This design was run with a modified .lib file in place of the original IHP SG13G2 PDK's. Gate delays, capacitances and power were changed (see the excerpt below), so these are not the results of the original IHP SG13G2. The PDK's .lef, .gds and wire RC files are unchanged.

--- src/rtl/seq_controller.sv ---
// rtl/seq_controller.sv - sequenced instruction decoder with run FSM, load stalls, program index and cycle counter
module seq_controller #(
  parameter int MEM_LAT   = 2,
  parameter int NUM_PROGS = 3,
  parameter int CNT_W     = 16,
  localparam int PW       = (NUM_PROGS > 1) ? $clog2(NUM_PROGS) : 1
) (
  input  logic             clk,
  input  logic             rst_n,
  input  logic             start,
  input  logic             instr_valid,
  input  logic [2:0]       opcode,
  input  logic [1:0]       branch_bits,
  output logic             wr_en,
  output logic             sub,
  output logic             alu_src,
  output logic             shift_left,
  output logic             use_lut,
  output logic             mem_write,
  output logic             branch,
  output logic             sel_rd,
  output logic             alu_mem_sel,
  output logic             next_branch_selector,
  output logic [1:0]       alu_op,
  output logic [1:0]       branch_sel,
  output logic [1:0]       sel_rs,
  output logic             pc_en,
  output logic             pc_load,
  output logic [PW-1:0]    prog_idx,
  output logic             busy,
  output logic             done,
  output logic [CNT_W-1:0] cycle_count
);

  localparam int WW = (MEM_LAT > 1) ? $clog2(MEM_LAT) : 1;
  localparam logic [WW-1:0] WAIT_INIT = WW'((MEM_LAT > 0) ? MEM_LAT - 1 : 0);

  typedef enum logic [2:0] {IDLE, LOAD, RUN, WAIT, DONE} state_t;

  state_t          state_q, state_d;
  logic [WW-1:0]   wait_cnt_q;
  logic            done_q;
  logic [PW-1:0]   prog_idx_q;
  logic [CNT_W-1:0] cnt_q;

  logic dec_wr_en, dec_branch, dec_nbs, dec_mem_write, halt;
  logic issue, wait_exit, is_load, stall, halting;

  // Raw decode, independent of FSM state
  always_comb begin
    dec_wr_en     = 1'b1;
    if (opcode == 3'b001 || opcode == 3'b010) dec_wr_en = 1'b0;
    else if (opcode == 3'b011)                dec_wr_en = ~branch_bits[1];
    sub           = (opcode == 3'b010) & ~branch_bits[1];
    alu_src       = (opcode[2:1] == 2'b00);
    sel_rd        = (opcode[2:1] == 2'b00);
    shift_left    = branch_bits[1];
    use_lut       = branch_bits[0];
    dec_branch    = (opcode == 3'b010);
    alu_mem_sel   = (opcode == 3'b011) & ~branch_bits[1];
    dec_nbs       = (dec_branch & ~&branch_bits) | (opcode == 3'b001);
    dec_mem_write = (opcode == 3'b011) & (branch_bits == 2'b10);
    halt          = (opcode == 3'b011) & (branch_bits == 2'b11);
    branch_sel    = branch_bits;
    case (opcode)
      3'b110:  alu_op = 2'b01;
      3'b101:  alu_op = 2'b10;
      3'b100:  alu_op = 2'b11;
      default: alu_op = 2'b00;
    endcase
    case (opcode)
      3'b100:                 sel_rs = 2'b01;
      3'b101, 3'b110, 3'b111: sel_rs = 2'b00;
      3'b010, 3'b011:         sel_rs = 2'b10;
      default:                sel_rs = 2'b11;
    endcase
  end

  always_comb begin
    state_d   = state_q;
    wait_exit = (state_q == WAIT) && (wait_cnt_q == '0);
    issue     = ((state_q == RUN) && instr_valid) || wait_exit;
    is_load   = issue && (opcode == 3'b011) && (branch_bits == 2'b00);
    stall     = (state_q == RUN) && is_load && (MEM_LAT > 0);
    halting   = (state_q == RUN) && issue && halt;
    case (state_q)
      IDLE:    if (start) state_d = LOAD;
      LOAD:    state_d = RUN;
      RUN: begin
        if (stall)        state_d = WAIT;
        else if (halting) state_d = DONE;
      end
      WAIT:    if (wait_exit) state_d = RUN;
      DONE:    if (start) state_d = LOAD;
      default: state_d = IDLE;
    endcase
  end

  // Strobes that change architectural state only fire on an issuing cycle
  assign wr_en                = dec_wr_en & issue & ~stall;
  assign pc_en                = issue & ~stall & ~halting;
  assign mem_write            = dec_mem_write & issue;
  assign branch               = dec_branch & issue;
  assign next_branch_selector = dec_nbs & issue;
  assign pc_load              = (state_q == LOAD);
  assign busy                 = (state_q == LOAD) || (state_q == RUN) || (state_q == WAIT);
  assign done                 = done_q;
  assign prog_idx             = prog_idx_q;
  assign cycle_count          = cnt_q;

  always_ff @(posedge clk or negedge rst_n) begin
    if (!rst_n) begin
      state_q    <= IDLE;
      wait_cnt_q <= '0;
      done_q     <= 1'b0;
      prog_idx_q <= '0;
      cnt_q      <= '0;
    end else begin
      state_q <= state_d;
      if (stall)
        wait_cnt_q <= WAIT_INIT;
      else if (state_q == WAIT && wait_cnt_q != '0)
        wait_cnt_q <= wait_cnt_q - 1'b1;
      if (halting) begin
        done_q     <= 1'b1;
        prog_idx_q <= (prog_idx_q == PW'(NUM_PROGS - 1)) ? '0 : prog_idx_q + 1'b1;
      end else if (state_q == DONE && start) begin
        done_q <= 1'b0;
      end
      if (state_q == LOAD)
        cnt_q <= '0;
      else if ((state_q == RUN || state_q == WAIT) && cnt_q != {CNT_W{1'b1}})
        cnt_q <= cnt_q + 1'b1;
    end
  end

endmodule

--- config.mk ---
export PLATFORM = ihp-sg13g2
export DESIGN_NAME = seq_controller
export DESIGN_NICKNAME = d
export VERILOG_FILES = /design/src/rtl/seq_controller.sv
export SDC_FILE = /design/constraint.sdc
export NUM_CORES = 1
export LEC_CHECK = 0
export BUFFER_PORTS_ARGS = -buffer_cell sg13g2_buf_2
export CELL_PAD_IN_SITES_DETAIL_PLACEMENT = 1
export CELL_PAD_IN_SITES_GLOBAL_PLACEMENT = 2
export CORE_MARGIN = 20
export CORE_UTILIZATION = 33
export CTS_BUF_LIST = sg13g2_buf_4
export CTS_CLUSTER_DIAMETER = 50
export DETAILED_ROUTE_END_ITERATION = 10
export GPL_ROUTABILITY_DRIVEN = 0
export GPL_TIMING_DRIVEN = 0
export LIB_FILES = /design/modified/sg13g2_stdcell_typ_1p20V_25C.lib
export PLACE_DENSITY = 0.79
export SLEW_MARGIN = 20
export SYNTH_ARGS = -nofsm -noshare
export SYNTH_HDL_FRONTEND = slang
export SYNTH_SLANG_ARGS = --single-unit
--- constraint.sdc ---
create_clock -name clk -period 1.98 [get_ports clk]
set_clock_uncertainty 0.15 [all_clocks]
set_input_delay 0 -clock clk [delete_from_list [all_inputs] [get_ports clk]]
set_output_delay 0 -clock clk [all_outputs]
set_load 0.05 [all_outputs]
--- ihp-sg13g2_excerpts/config.mk ---
# From ihp-sg13g2/config.mk (excerpt)
# The design's config.mk overrides what is set with ?=.
export DONT_USE_CELLS += \
sg13g2_lgcp_1 \
sg13g2_sighold \
sg13g2_slgcp_1 \
sg13g2_dfrbp_2
export IO_PLACER_V ?= Metal2
export IO_PLACER_H ?= Metal3
export CORE_MARGIN ?= 17.5
export PLACE_DENSITY ?= 0.65
export MIN_ROUTING_LAYER    ?= Metal2
export MAX_ROUTING_LAYER    ?= Metal5
--- ihp-sg13g2_excerpts/tech.lef ---
# From ihp-sg13g2/lef/sg13g2_tech.lef (excerpt)
LAYER Metal2
  TYPE ROUTING ;
  DIRECTION VERTICAL ;
  PITCH 0.48 ;
  WIDTH 0.20 ;
END Metal2
LAYER Metal3
  TYPE ROUTING ;
  DIRECTION HORIZONTAL ;
  PITCH 0.42 ;
  WIDTH 0.20 ;
END Metal3
LAYER Metal4
  TYPE ROUTING ;
  DIRECTION VERTICAL ;
  PITCH 0.48 ;
  WIDTH 0.20 ;
END Metal4
LAYER Metal5
  TYPE ROUTING ;
  DIRECTION HORIZONTAL ;
  PITCH 0.42 ;
  WIDTH 0.20 ;
END Metal5
# From ihp-sg13g2/lef/sg13g2_stdcell.lef (excerpt)
SITE CoreSite
  CLASS CORE ;
  SIZE 0.48 BY 3.78 ;
END CoreSite
--- ihp-sg13g2_excerpts/setRC.tcl ---
# From ihp-sg13g2/setRC.tcl (excerpt)
# kohm/um and pF/um, for estimates until the routed wires are extracted.
set_layer_rc -layer Metal2 -resistance 2.53519E-03 -capacitance 1.69121E-04
set_layer_rc -layer Metal3 -resistance 1.54329E-03 -capacitance 1.82832E-04
set_layer_rc -layer Metal4 -resistance 6.31424E-04 -capacitance 1.66454E-04
set_layer_rc -layer Metal5 -resistance 6.84051E-04 -capacitance 8.57431E-05
set_wire_rc -signal -resistance 2.07259E-03 -capacitance 1.73072E-04
set_wire_rc -clock -resistance 2.48603E-03 -capacitance 1.44812E-04
--- ihp-sg13g2_excerpts/modified/cells.lib ---
/* Modified .lib (not the original IHP SG13G2 values) */
/* Excerpt of the modified library that the flow read. It holds, for a selection of cell families,
   the type with the most total area after synthesis. Some cells of the worst setup path after
   layout are included. Some of that path's arcs have their delay table, with only the index points
   near the path's slews and loads. Further tables are examples, with their first few index points
   only. Other cells, attributes and tables are omitted. */
/* /design/modified/sg13g2_stdcell_typ_1p20V_25C.lib (modified) */
library (sg13g2_stdcell_typ_1p20V_25C) {
  delay_model : table_lookup;
  capacitive_load_unit (1,pf);
  leakage_power_unit : "1pW";
  time_unit : "1ns";
  voltage_unit : "1V";
  nom_voltage : 1.2;
  power_lut_template (POWER_7x7ds1) {
    variable_1 : input_transition_time;
    variable_2 : total_output_net_capacitance;
  }
  lu_table_template (TIMING_DELAY_7x7ds1) {
    variable_1 : input_net_transition;
    variable_2 : total_output_net_capacitance;
  }
  power_lut_template (passive_POWER_7x1ds1) {
    variable_1 : input_transition_time;
  }
  cell (sg13g2_a21oi_1) {
    area : 9.072;
    cell_leakage_power : 219.796;
    pin (Y) {
      direction : "output";
      function : "!((A1*A2)+B1)";
      max_capacitance : 0.3;
      timing () {
        related_pin : "A1";
        timing_sense : negative_unate;
        timing_type : combinational;
        cell_rise (TIMING_DELAY_7x7ds1) {
          index_1 ("0.0186, 0.0966, 0.174");
          index_2 ("0.001, 0.0234");
          values ( \
            "0.0539467, 0.205508", \
            "0.083545, 0.242836", \
            "0.0997471, 0.27422" \
          );
        }
      }
      internal_power () {
        related_pin : "B1";
        rise_power (POWER_7x7ds1) {
          index_1 ("0.0186, 0.0966, 0.174");
          index_2 ("0.001, 0.0234, 0.039");
          values ( \
            "0.00185202, 0.00222153, 0.00218744", \
            "0.00180293, 0.00201601, 0.00205567", \
            "0.0019301, 0.00195279, 0.00200193" \
          );
        }
      }
    }
    pin (A1) {
      direction : "input";
      capacitance : 0.00349615;
    }
    pin (A2) {
      direction : "input";
      capacitance : 0.00353741;
    }
    pin (B1) {
      direction : "input";
      capacitance : 0.00333882;
    }
  }
  cell (sg13g2_and4_1) {
    area : 14.5152;
    cell_leakage_power : 358.505;
    pin (X) {
      direction : "output";
      function : "(A*B*C*D)";
      max_capacitance : 0.3;
      timing () {
        related_pin : "A";
        timing_sense : positive_unate;
        timing_type : combinational;
        cell_rise (TIMING_DELAY_7x7ds1) {
          index_1 ("0.0186, 0.0966");
          index_2 ("0.001, 0.0234, 0.039");
          values ( \
            "0.175226, 0.302841, 0.373016", \
            "0.221544, 0.350216, 0.420266" \
          );
        }
      }
    }
    pin (A) {
      direction : "input";
      capacitance : 0.00196691;
    }
    pin (B) {
      direction : "input";
      capacitance : 0.00207151;
    }
    pin (C) {
      direction : "input";
      capacitance : 0.00206769;
    }
    pin (D) {
      direction : "input";
      capacitance : 0.00207429;
    }
  }
  cell (sg13g2_buf_1) {
    area : 7.2576;
    cell_leakage_power : 244.904;
    pin (X) {
      direction : "output";
      function : "A";
      max_capacitance : 0.3;
      timing () {
        related_pin : "A";
        timing_sense : positive_unate;
        timing_type : combinational;
        cell_fall (TIMING_DELAY_7x7ds1) {
          index_1 ("0.0186, 0.0966");
          index_2 ("0.0234, 0.039");
          values ( \
            "0.12839, 0.169901", \
            "0.169142, 0.210731" \
          );
        }
      }
    }
    pin (A) {
      direction : "input";
      capacitance : 0.00178808;
    }
  }
  cell (sg13g2_buf_2) {
    area : 9.072;
    pin (X) {
      direction : "output";
      function : "A";
      max_capacitance : 0.6;
      timing () {
        related_pin : "A";
        timing_sense : positive_unate;
        timing_type : combinational;
        cell_rise (TIMING_DELAY_7x7ds1) {
          index_1 ("0.0186, 0.0966, 0.174, 0.3294");
          index_2 ("0.001, 0.0468, 0.078");
          values ( \
            "0.0667213, 0.15018, 0.202261", \
            "0.111275, 0.19602, 0.248044", \
            "0.140102, 0.226611, 0.278713", \
            "0.181822, 0.273363, 0.324618" \
          );
        }
      }
    }
    pin (A) {
      direction : "input";
      capacitance : 0.00206922;
    }
  }
  cell (sg13g2_dfrbpq_1) {
    area : 48.9888;
    cell_leakage_power : 673.881;
    pin (Q) {
      direction : "output";
      function : "IQ";
      max_capacitance : 0.3;
      timing () {
        related_pin : "CLK";
        timing_sense : non_unate;
        timing_type : rising_edge;
        cell_rise (TIMING_DELAY_7x7ds1) {
          index_1 ("0.0186, 0.0966, 0.174");
          index_2 ("0.001, 0.0234");
          values ( \
            "0.184448, 0.261436", \
            "0.228782, 0.306448", \
            "0.259071, 0.336595" \
          );
        }
      }
    }
    pin (CLK) {
      direction : "input";
      capacitance : 0.00271429;
      internal_power () {
        rise_power (passive_POWER_7x1ds1) {
          index_1 ("0.0186, 0.0966, 0.174");
          values ( \
            "0.00596527, 0.00575667, 0.00577093" \
          );
        }
      }
    }
    pin (D) {
      direction : "input";
      capacitance : 0.00139123;
    }
    pin (RESET_B) {
      direction : "input";
      capacitance : 0.00498493;
    }
    ff (IQ,IQN) {
      clear : "RESET_B'";
      clocked_on : "CLK";
      next_state : "D";
    }
  }
  cell (sg13g2_inv_1) {
    area : 5.4432;
    cell_leakage_power : 110.256;
    pin (Y) {
      direction : "output";
      function : "!(A)";
      max_capacitance : 0.3;
      timing () {
        related_pin : "A";
        timing_sense : negative_unate;
        timing_type : combinational;
        cell_rise (TIMING_DELAY_7x7ds1) {
          index_1 ("0.0186, 0.0966, 0.174");
          index_2 ("0.001, 0.0234");
          values ( \
            "0.0213873, 0.0882928", \
            "0.0414267, 0.132474", \
            "0.0514377, 0.167471" \
          );
        }
      }
    }
    pin (A) {
      direction : "input";
      capacitance : 0.00321154;
    }
  }
  cell (sg13g2_mux2_1) {
    area : 18.144;
    cell_leakage_power : 389.216;
    pin (X) {
      direction : "output";
      function : "(!S*A0)+(S*A1)";
      max_capacitance : 0.3;
      timing () {
        related_pin : "A0";
        timing_sense : positive_unate;
        timing_type : combinational;
        cell_rise (TIMING_DELAY_7x7ds1) {
          index_1 ("0.0186, 0.0966, 0.174");
          index_2 ("0.001, 0.0234, 0.039");
          values ( \
            "0.120532, 0.228273, 0.295996", \
            "0.174713, 0.282962, 0.350832", \
            "0.211583, 0.321194, 0.389282" \
          );
        }
      }
    }
    pin (A0) {
      direction : "input";
      capacitance : 0.00247469;
    }
    pin (A1) {
      direction : "input";
      capacitance : 0.0025673;
    }
    pin (S) {
      direction : "input";
      capacitance : 0.00449478;
    }
  }
  cell (sg13g2_nand2_1) {
    area : 7.2576;
    cell_leakage_power : 152.742;
    pin (Y) {
      direction : "output";
      function : "!(A*B)";
      max_capacitance : 0.3;
      timing () {
        related_pin : "A";
        timing_sense : negative_unate;
        timing_type : combinational;
        cell_rise (TIMING_DELAY_7x7ds1) {
          index_1 ("0.0186, 0.0966");
          index_2 ("0.001, 0.0234");
          values ( \
            "0.0195375, 0.0746999", \
            "0.0375868, 0.111381" \
          );
        }
      }
      internal_power () {
        related_pin : "B";
        rise_power (POWER_7x7ds1) {
          index_1 ("0.0186, 0.0966");
          index_2 ("0.001, 0.0234, 0.039");
          values ( \
            "0.0015537, 0.00167122, 0.00165156", \
            "0.00143219, 0.00156279, 0.00156693" \
          );
        }
      }
    }
    pin (A) {
      direction : "input";
      capacitance : 0.00222217;
    }
    pin (B) {
      direction : "input";
      capacitance : 0.00229315;
    }
  }
  cell (sg13g2_nor2_1) {
    area : 7.2576;
    pin (Y) {
      direction : "output";
      function : "!(A+B)";
      max_capacitance : 0.3;
      timing () {
        related_pin : "A";
        timing_sense : negative_unate;
        timing_type : combinational;
        cell_fall (TIMING_DELAY_7x7ds1) {
          index_1 ("0.174, 0.3294");
          index_2 ("0.001, 0.0234");
          values ( \
            "0.0831411, 0.198306", \
            "0.108364, 0.265062" \
          );
        }
      }
      timing () {
        related_pin : "B";
        timing_sense : negative_unate;
        timing_type : combinational;
        cell_rise (TIMING_DELAY_7x7ds1) {
          index_1 ("0.0966, 0.174");
          index_2 ("0.001, 0.0234, 0.039");
          values ( \
            "0.0728979, 0.253985, 0.366726", \
            "0.0883428, 0.295561, 0.409911" \
          );
        }
      }
    }
    pin (A) {
      direction : "input";
      capacitance : 0.00325353;
    }
    pin (B) {
      direction : "input";
      capacitance : 0.00312339;
    }
  }
  cell (sg13g2_nor3_1) {
    area : 9.072;
    cell_leakage_power : 126.462;
    pin (Y) {
      direction : "output";
      function : "!(A+B+C)";
      max_capacitance : 0.3;
    }
    pin (A) {
      direction : "input";
      capacitance : 0.00322175;
    }
    pin (B) {
      direction : "input";
      capacitance : 0.00323382;
    }
    pin (C) {
      direction : "input";
      capacitance : 0.00310167;
    }
  }
  cell (sg13g2_o21ai_1) {
    area : 9.072;
    cell_leakage_power : 260.878;
    pin (Y) {
      direction : "output";
      function : "!((A1+A2)*B1)";
      max_capacitance : 0.3;
      timing () {
        related_pin : "A1";
        timing_sense : negative_unate;
        timing_type : combinational;
        cell_rise (TIMING_DELAY_7x7ds1) {
          index_1 ("0.0186, 0.0966, 0.174");
          index_2 ("0.001, 0.0234, 0.039");
          values ( \
            "0.0942465, 0.315314, 0.466687", \
            "0.134441, 0.361005, 0.512778", \
            "0.160576, 0.400109, 0.552437" \
          );
        }
      }
    }
    pin (A1) {
      direction : "input";
      capacitance : 0.00360756;
    }
    pin (A2) {
      direction : "input";
      capacitance : 0.00357444;
    }
    pin (B1) {
      direction : "input";
      capacitance : 0.0034343;
    }
  }
  cell (sg13g2_or2_1) {
    area : 9.072;
    pin (X) {
      direction : "output";
      function : "(A+B)";
      max_capacitance : 0.3;
      timing () {
        related_pin : "B";
        timing_sense : positive_unate;
        timing_type : combinational;
        cell_fall (TIMING_DELAY_7x7ds1) {
          index_1 ("0.0186, 0.0966, 0.174");
          index_2 ("0.001, 0.0234");
          values ( \
            "0.0937578, 0.164367", \
            "0.128595, 0.200147", \
            "0.153303, 0.226506" \
          );
        }
      }
    }
    pin (A) {
      direction : "input";
      capacitance : 0.00229594;
    }
    pin (B) {
      direction : "input";
      capacitance : 0.00213632;
    }
  }
  cell (sg13g2_or4_1) {
    area : 14.5152;
    cell_leakage_power : 209.744;
    pin (X) {
      direction : "output";
      function : "(A+B+C+D)";
      max_capacitance : 0.3;
    }
    pin (A) {
      direction : "input";
      capacitance : 0.0024067;
    }
    pin (B) {
      direction : "input";
      capacitance : 0.00232235;
    }
    pin (C) {
      direction : "input";
      capacitance : 0.00229188;
    }
    pin (D) {
      direction : "input";
      capacitance : 0.00221553;
    }
  }
}
# results with the modified .lib
======== The excerpt's cells in the synthesized netlist ========
cells by type
  library cell                   count  area of all instances (um^2)
  dfrbpq_1                       23     1126.7
  a21oi_1                        16     145.2
  nand2_1                        18     130.6
  nor3_1                         14     127.0
  o21ai_1                        13     117.9
  nor2_1                         14     101.6
  buf_1                          12     87.1
  inv_1                          13     70.8
  and4_1                         4      58.1
  or4_1                          3      43.5
  buf_2                          3      27.2
  mux2_1                         1      18.1
  or2_1                          1      9.1
  types not in the excerpt (18)  63     720.1
  total                          198    2783.0

======== Worst setup path after layout, arc by arc ========
Loads are pin plus wire capacitance. Wire resistance can move a delay away from a plain table lookup.
start of the path
  path kind ............................... register to output
  clock arrival at the launching flip-flop .. 0.2238 ns
arc by arc
  library cell  arc     edge in and out  wire delay to the input (ns)  input slew (ns)  load (pF)  arc delay (ns)
  dfrbpq_1      CLK->Q  rise->rise       0.0000                        0.0535           0.0028     0.2103
  buf_2         A->X    rise->rise       0.0000                        0.0276           0.0150     0.0973
  buf_1         A->X    rise->rise       0.0001                        0.0488           0.0358     0.1935
  nor2_1        A->Y    rise->fall       0.0006                        0.1799           0.0107     0.1344
  or2_1         B->X    fall->fall       0.0001                        0.0897           0.0029     0.1316
  buf_1         A->X    fall->fall       0.0000                        0.0323           0.0353     0.1670
  nor2_1        B->Y    fall->rise       0.0003                        0.1364           0.0208     0.2527
  buf_2         A->X    rise->rise       0.0003                        0.2477           0.0530     0.2586
at the end point
  arrival time ............................ 1.6714 ns
  data required time ...................... 1.8300 ns
  slack ................................... 0.1586 ns

# results with the modified .lib
==> run_results.csv <==
group,metric,value,unit
layout,regArea,1130,sq um
critical_path,cp-end-kind,"primary output",
yosys,netlist_area,2780,sq um
timing,grt_setup_unrepaired,"false",
die,initial_core_util,0.351,
layout,final_common_cell,"buf_2",
global_routing,grt_max_degree,9,
placed_design,numPortBuffers,44,
timing,timing.final.crit_period,1.82,ns
timing,drv_fanout,0,
layout,multiInputGateArea,1420,sq um
global_routing,antenna_found_initial,0,
critical_path,critical_path_class,"reg2out",
placed_design,dpl.hpwl,5740,microns
layout,final_layout_size_suffix_gt1_frac,0.251,
timing,setup_tns,0,ns
routing,vias_per_cell,6.08,
power_and_ir_drop,power.density,385,nW/um^2
critical_path,critical_path.max_fanout,8,
routing,drt_first_pass_iters,4,
timing,fmax,0.549,GHz
layout,nets,273,
layout,area_growth,22.9,%
die,die_h,132,microns
routing,antenna_left,0,
cts,clk_pin_slew,0.05,ns
global_routing,overflow,0,
yosys,synth_flop_cell,"dfrbpq_1",
die,die_x,132,microns
cts,ctsLongestPathBuffers,2,
die,row_count,23,
cts,cts_buffers,5,
critical_path,arrival,1.67,ns
worst_hold_path,hp-class,"in2async",
layout,antenna_cells,0,
flow_run,drv_cap,0,
timing,drv_slew,0,
die,die_area,17400,sq um
die,fp.coreArea,7930,sq um
layout,n_fill_cell,608,
power_and_ir_drop,vdd_drop_max,3.18,mV
status,status,"finished, violations left",
routing,vias,1600,
cts,h-tree-depth,2,
cts,clk_latency,0.22,ns
yosys,ys_ff_latch,23,
cts,cts.sinks,23,
die,tap_cells,0,
routing,totalWireLength,7370,microns
yosys,synthCells,198,
cts,clock-root-buffer,"buf_4",
layout,layout.cells.most_common_list,"buf_2 (50), dfrbpq_1 (23), buf_1 (20)",
timing,setup_viol,0,
global_routing,grt.total_usage,0.0583,
cts,cts_tree,"built",
yosys,syn_avg_cell_area,14.1,sq um
yosys,synth.net_count,207,
timing,relSlewSlack,0.856,
timing,hold-worst-slack,-0.0130,ns
global_routing,grt_pass1_vias,1758,
yosys,ys_warn_count,1,
routing,drt_iter0_drc,77,
status,violations,"negative hold slack",
routing,drc,0,
timing,layout_worst_path_cycle_share,0.920,
yosys,synth.distinct_cells,31,
power_and_ir_drop,power_leakage,416,nW
timing,finalHoldViolCount,1,
critical_path,startpoint_type,"flip-flop",
die,boundaryPins,47,
global_routing,grt_pass1_wl,11500,microns
routing,wl_per_cell,28.0,microns
yosys,synth-seq-area-share,0.405,
critical_path,required,1.83,ns
timing,max_slew.worst_pin.slew,0.360,ns
routing by layer:
| layer | global-route usage | wire (microns) | vias to the layer above |
|---|---|---|---|
| Metal5 | 0 | 0 | - |
| Metal4 | 0 | 64 | 0 |
| Metal2 | 0.145 | 3960 | 730 |
| Metal3 | 0.0942 | 3340 | 14 |
| Metal1 | - | - | 856 |
cells in the mapped netlist (all sizes together) (2+ instances only):
| master | n | area share |
|---|---|---|
| and2 | 3 | 0.010 |
| or4 | 3 | 0.016 |
| nand3b | 4 | 0.018 |
| a22oi | 7 | 0.027 |
| dfrbpq | 23 | 0.40 |
| nand4 | 9 | 0.035 |
| buf | 17 | 0.058 |
| a21o | 4 | 0.018 |
| nand2 | 18 | 0.047 |
| inv | 13 | 0.025 |
| nor2b | 3 | 0.0098 |
| a21oi | 20 | 0.073 |
| a221oi | 2 | 0.010 |
| nand3 | 12 | 0.039 |
| o21ai | 13 | 0.042 |
| nand2b | 4 | 0.013 |
| nor2 | 15 | 0.040 |
| and3 | 2 | 0.0091 |
| and4 | 5 | 0.027 |
| nor4 | 4 | 0.016 |
| nor3 | 14 | 0.046 |
cell type report:
type,instances,share of cell area
Clock buffer,6,0.0255
Buffer,17,0.0472
Timing Repair Buffer,59,0.161
Inverter,13,0.0207
Multi-Input combinational cell,145,0.416
Sequential cell,23,0.329
flip-flops by register name, summed over array words and instances (netlist names):
name / count
cycle_count: 16
state_q: 3
prog_idx: 2
done: 1
wait_cnt_q: 1
metrics by stage:
stage / utilization / power [mW] / cell area, sq um / cells / setup WS, ns
2_1_floorplan: - / 0.914 / 2780 / 198 / 0.256
3_3_place_gp: 0.401 / 1.11 / 3180 / 242 / 0.325
3_5_place_dp: 0.411 / 1.14 / 3260 / 253 / 0.116
4_1_cts: 0.431 / 1.33 / 3410 / 263 / 0.0657
5_1_grt: 0.431 / 1.41 / 3420 / 263 / 0.0185
6_report: 0.431 / 1.32 / 3420 / 263 / 0.159
where the power goes:
group          total [mW]  switching (mW)  internal [mW]
logic               0.661           0.494          0.167
clock network       0.185          0.0987         0.0855
registers           0.470          0.0596          0.411
worst max-delay path, stage by stage, from the launching register on:
cell and delay, ns:
dfrbpq_1 0.21, buf_2 0.10, buf_1 0.19, nor2_1 0.13
or2_1 0.13, buf_1 0.17, nor2_1 0.25, buf_2 0.26
cell families after synthesis:
| logic type | count (synthesis) | share of synthesized area |
|---|---|---|
| simple gates | 98 | 0.334 |
| compound gates | 46 | 0.171 |
| buf+inv | 30 | 0.0834 |
| flops | 23 | 0.405 |
| mux | 1 | 0.00652 |
worst paths after layout:
kind                                        startpoint  slack [ns]  cells after the start                          to
worst min register to register        done$_DFFE_PN0P_        0.24                      2            done$_DFFE_PN0P_
min in group clk                        branch_bits[1]        0.01                      5      wait_cnt_q$_DFFE_PN0P_
worst max register to register  state_q[0]$_DFFE_PN0P_        0.19                      9  cycle_count[1]$_DFFE_PN0P_
max in group asynchronous                        rst_n        1.32                      3  cycle_count[5]$_DFFE_PN0P_
worst min-delay path                             rst_n       -0.01                      2      wait_cnt_q$_DFFE_PN0P_
worst max-delay path            state_q[0]$_DFFE_PN0P_        0.16                      7                     pc_load
timing repair:
action,4_1_cts,5_1_grt
hold buffers,4,0
endpoints found under the hold margin,4,0
resized for setup,0,3
setup endpoints to repair,0,7
setup buffers,0,0
Power figures use the tool's default switching activity.
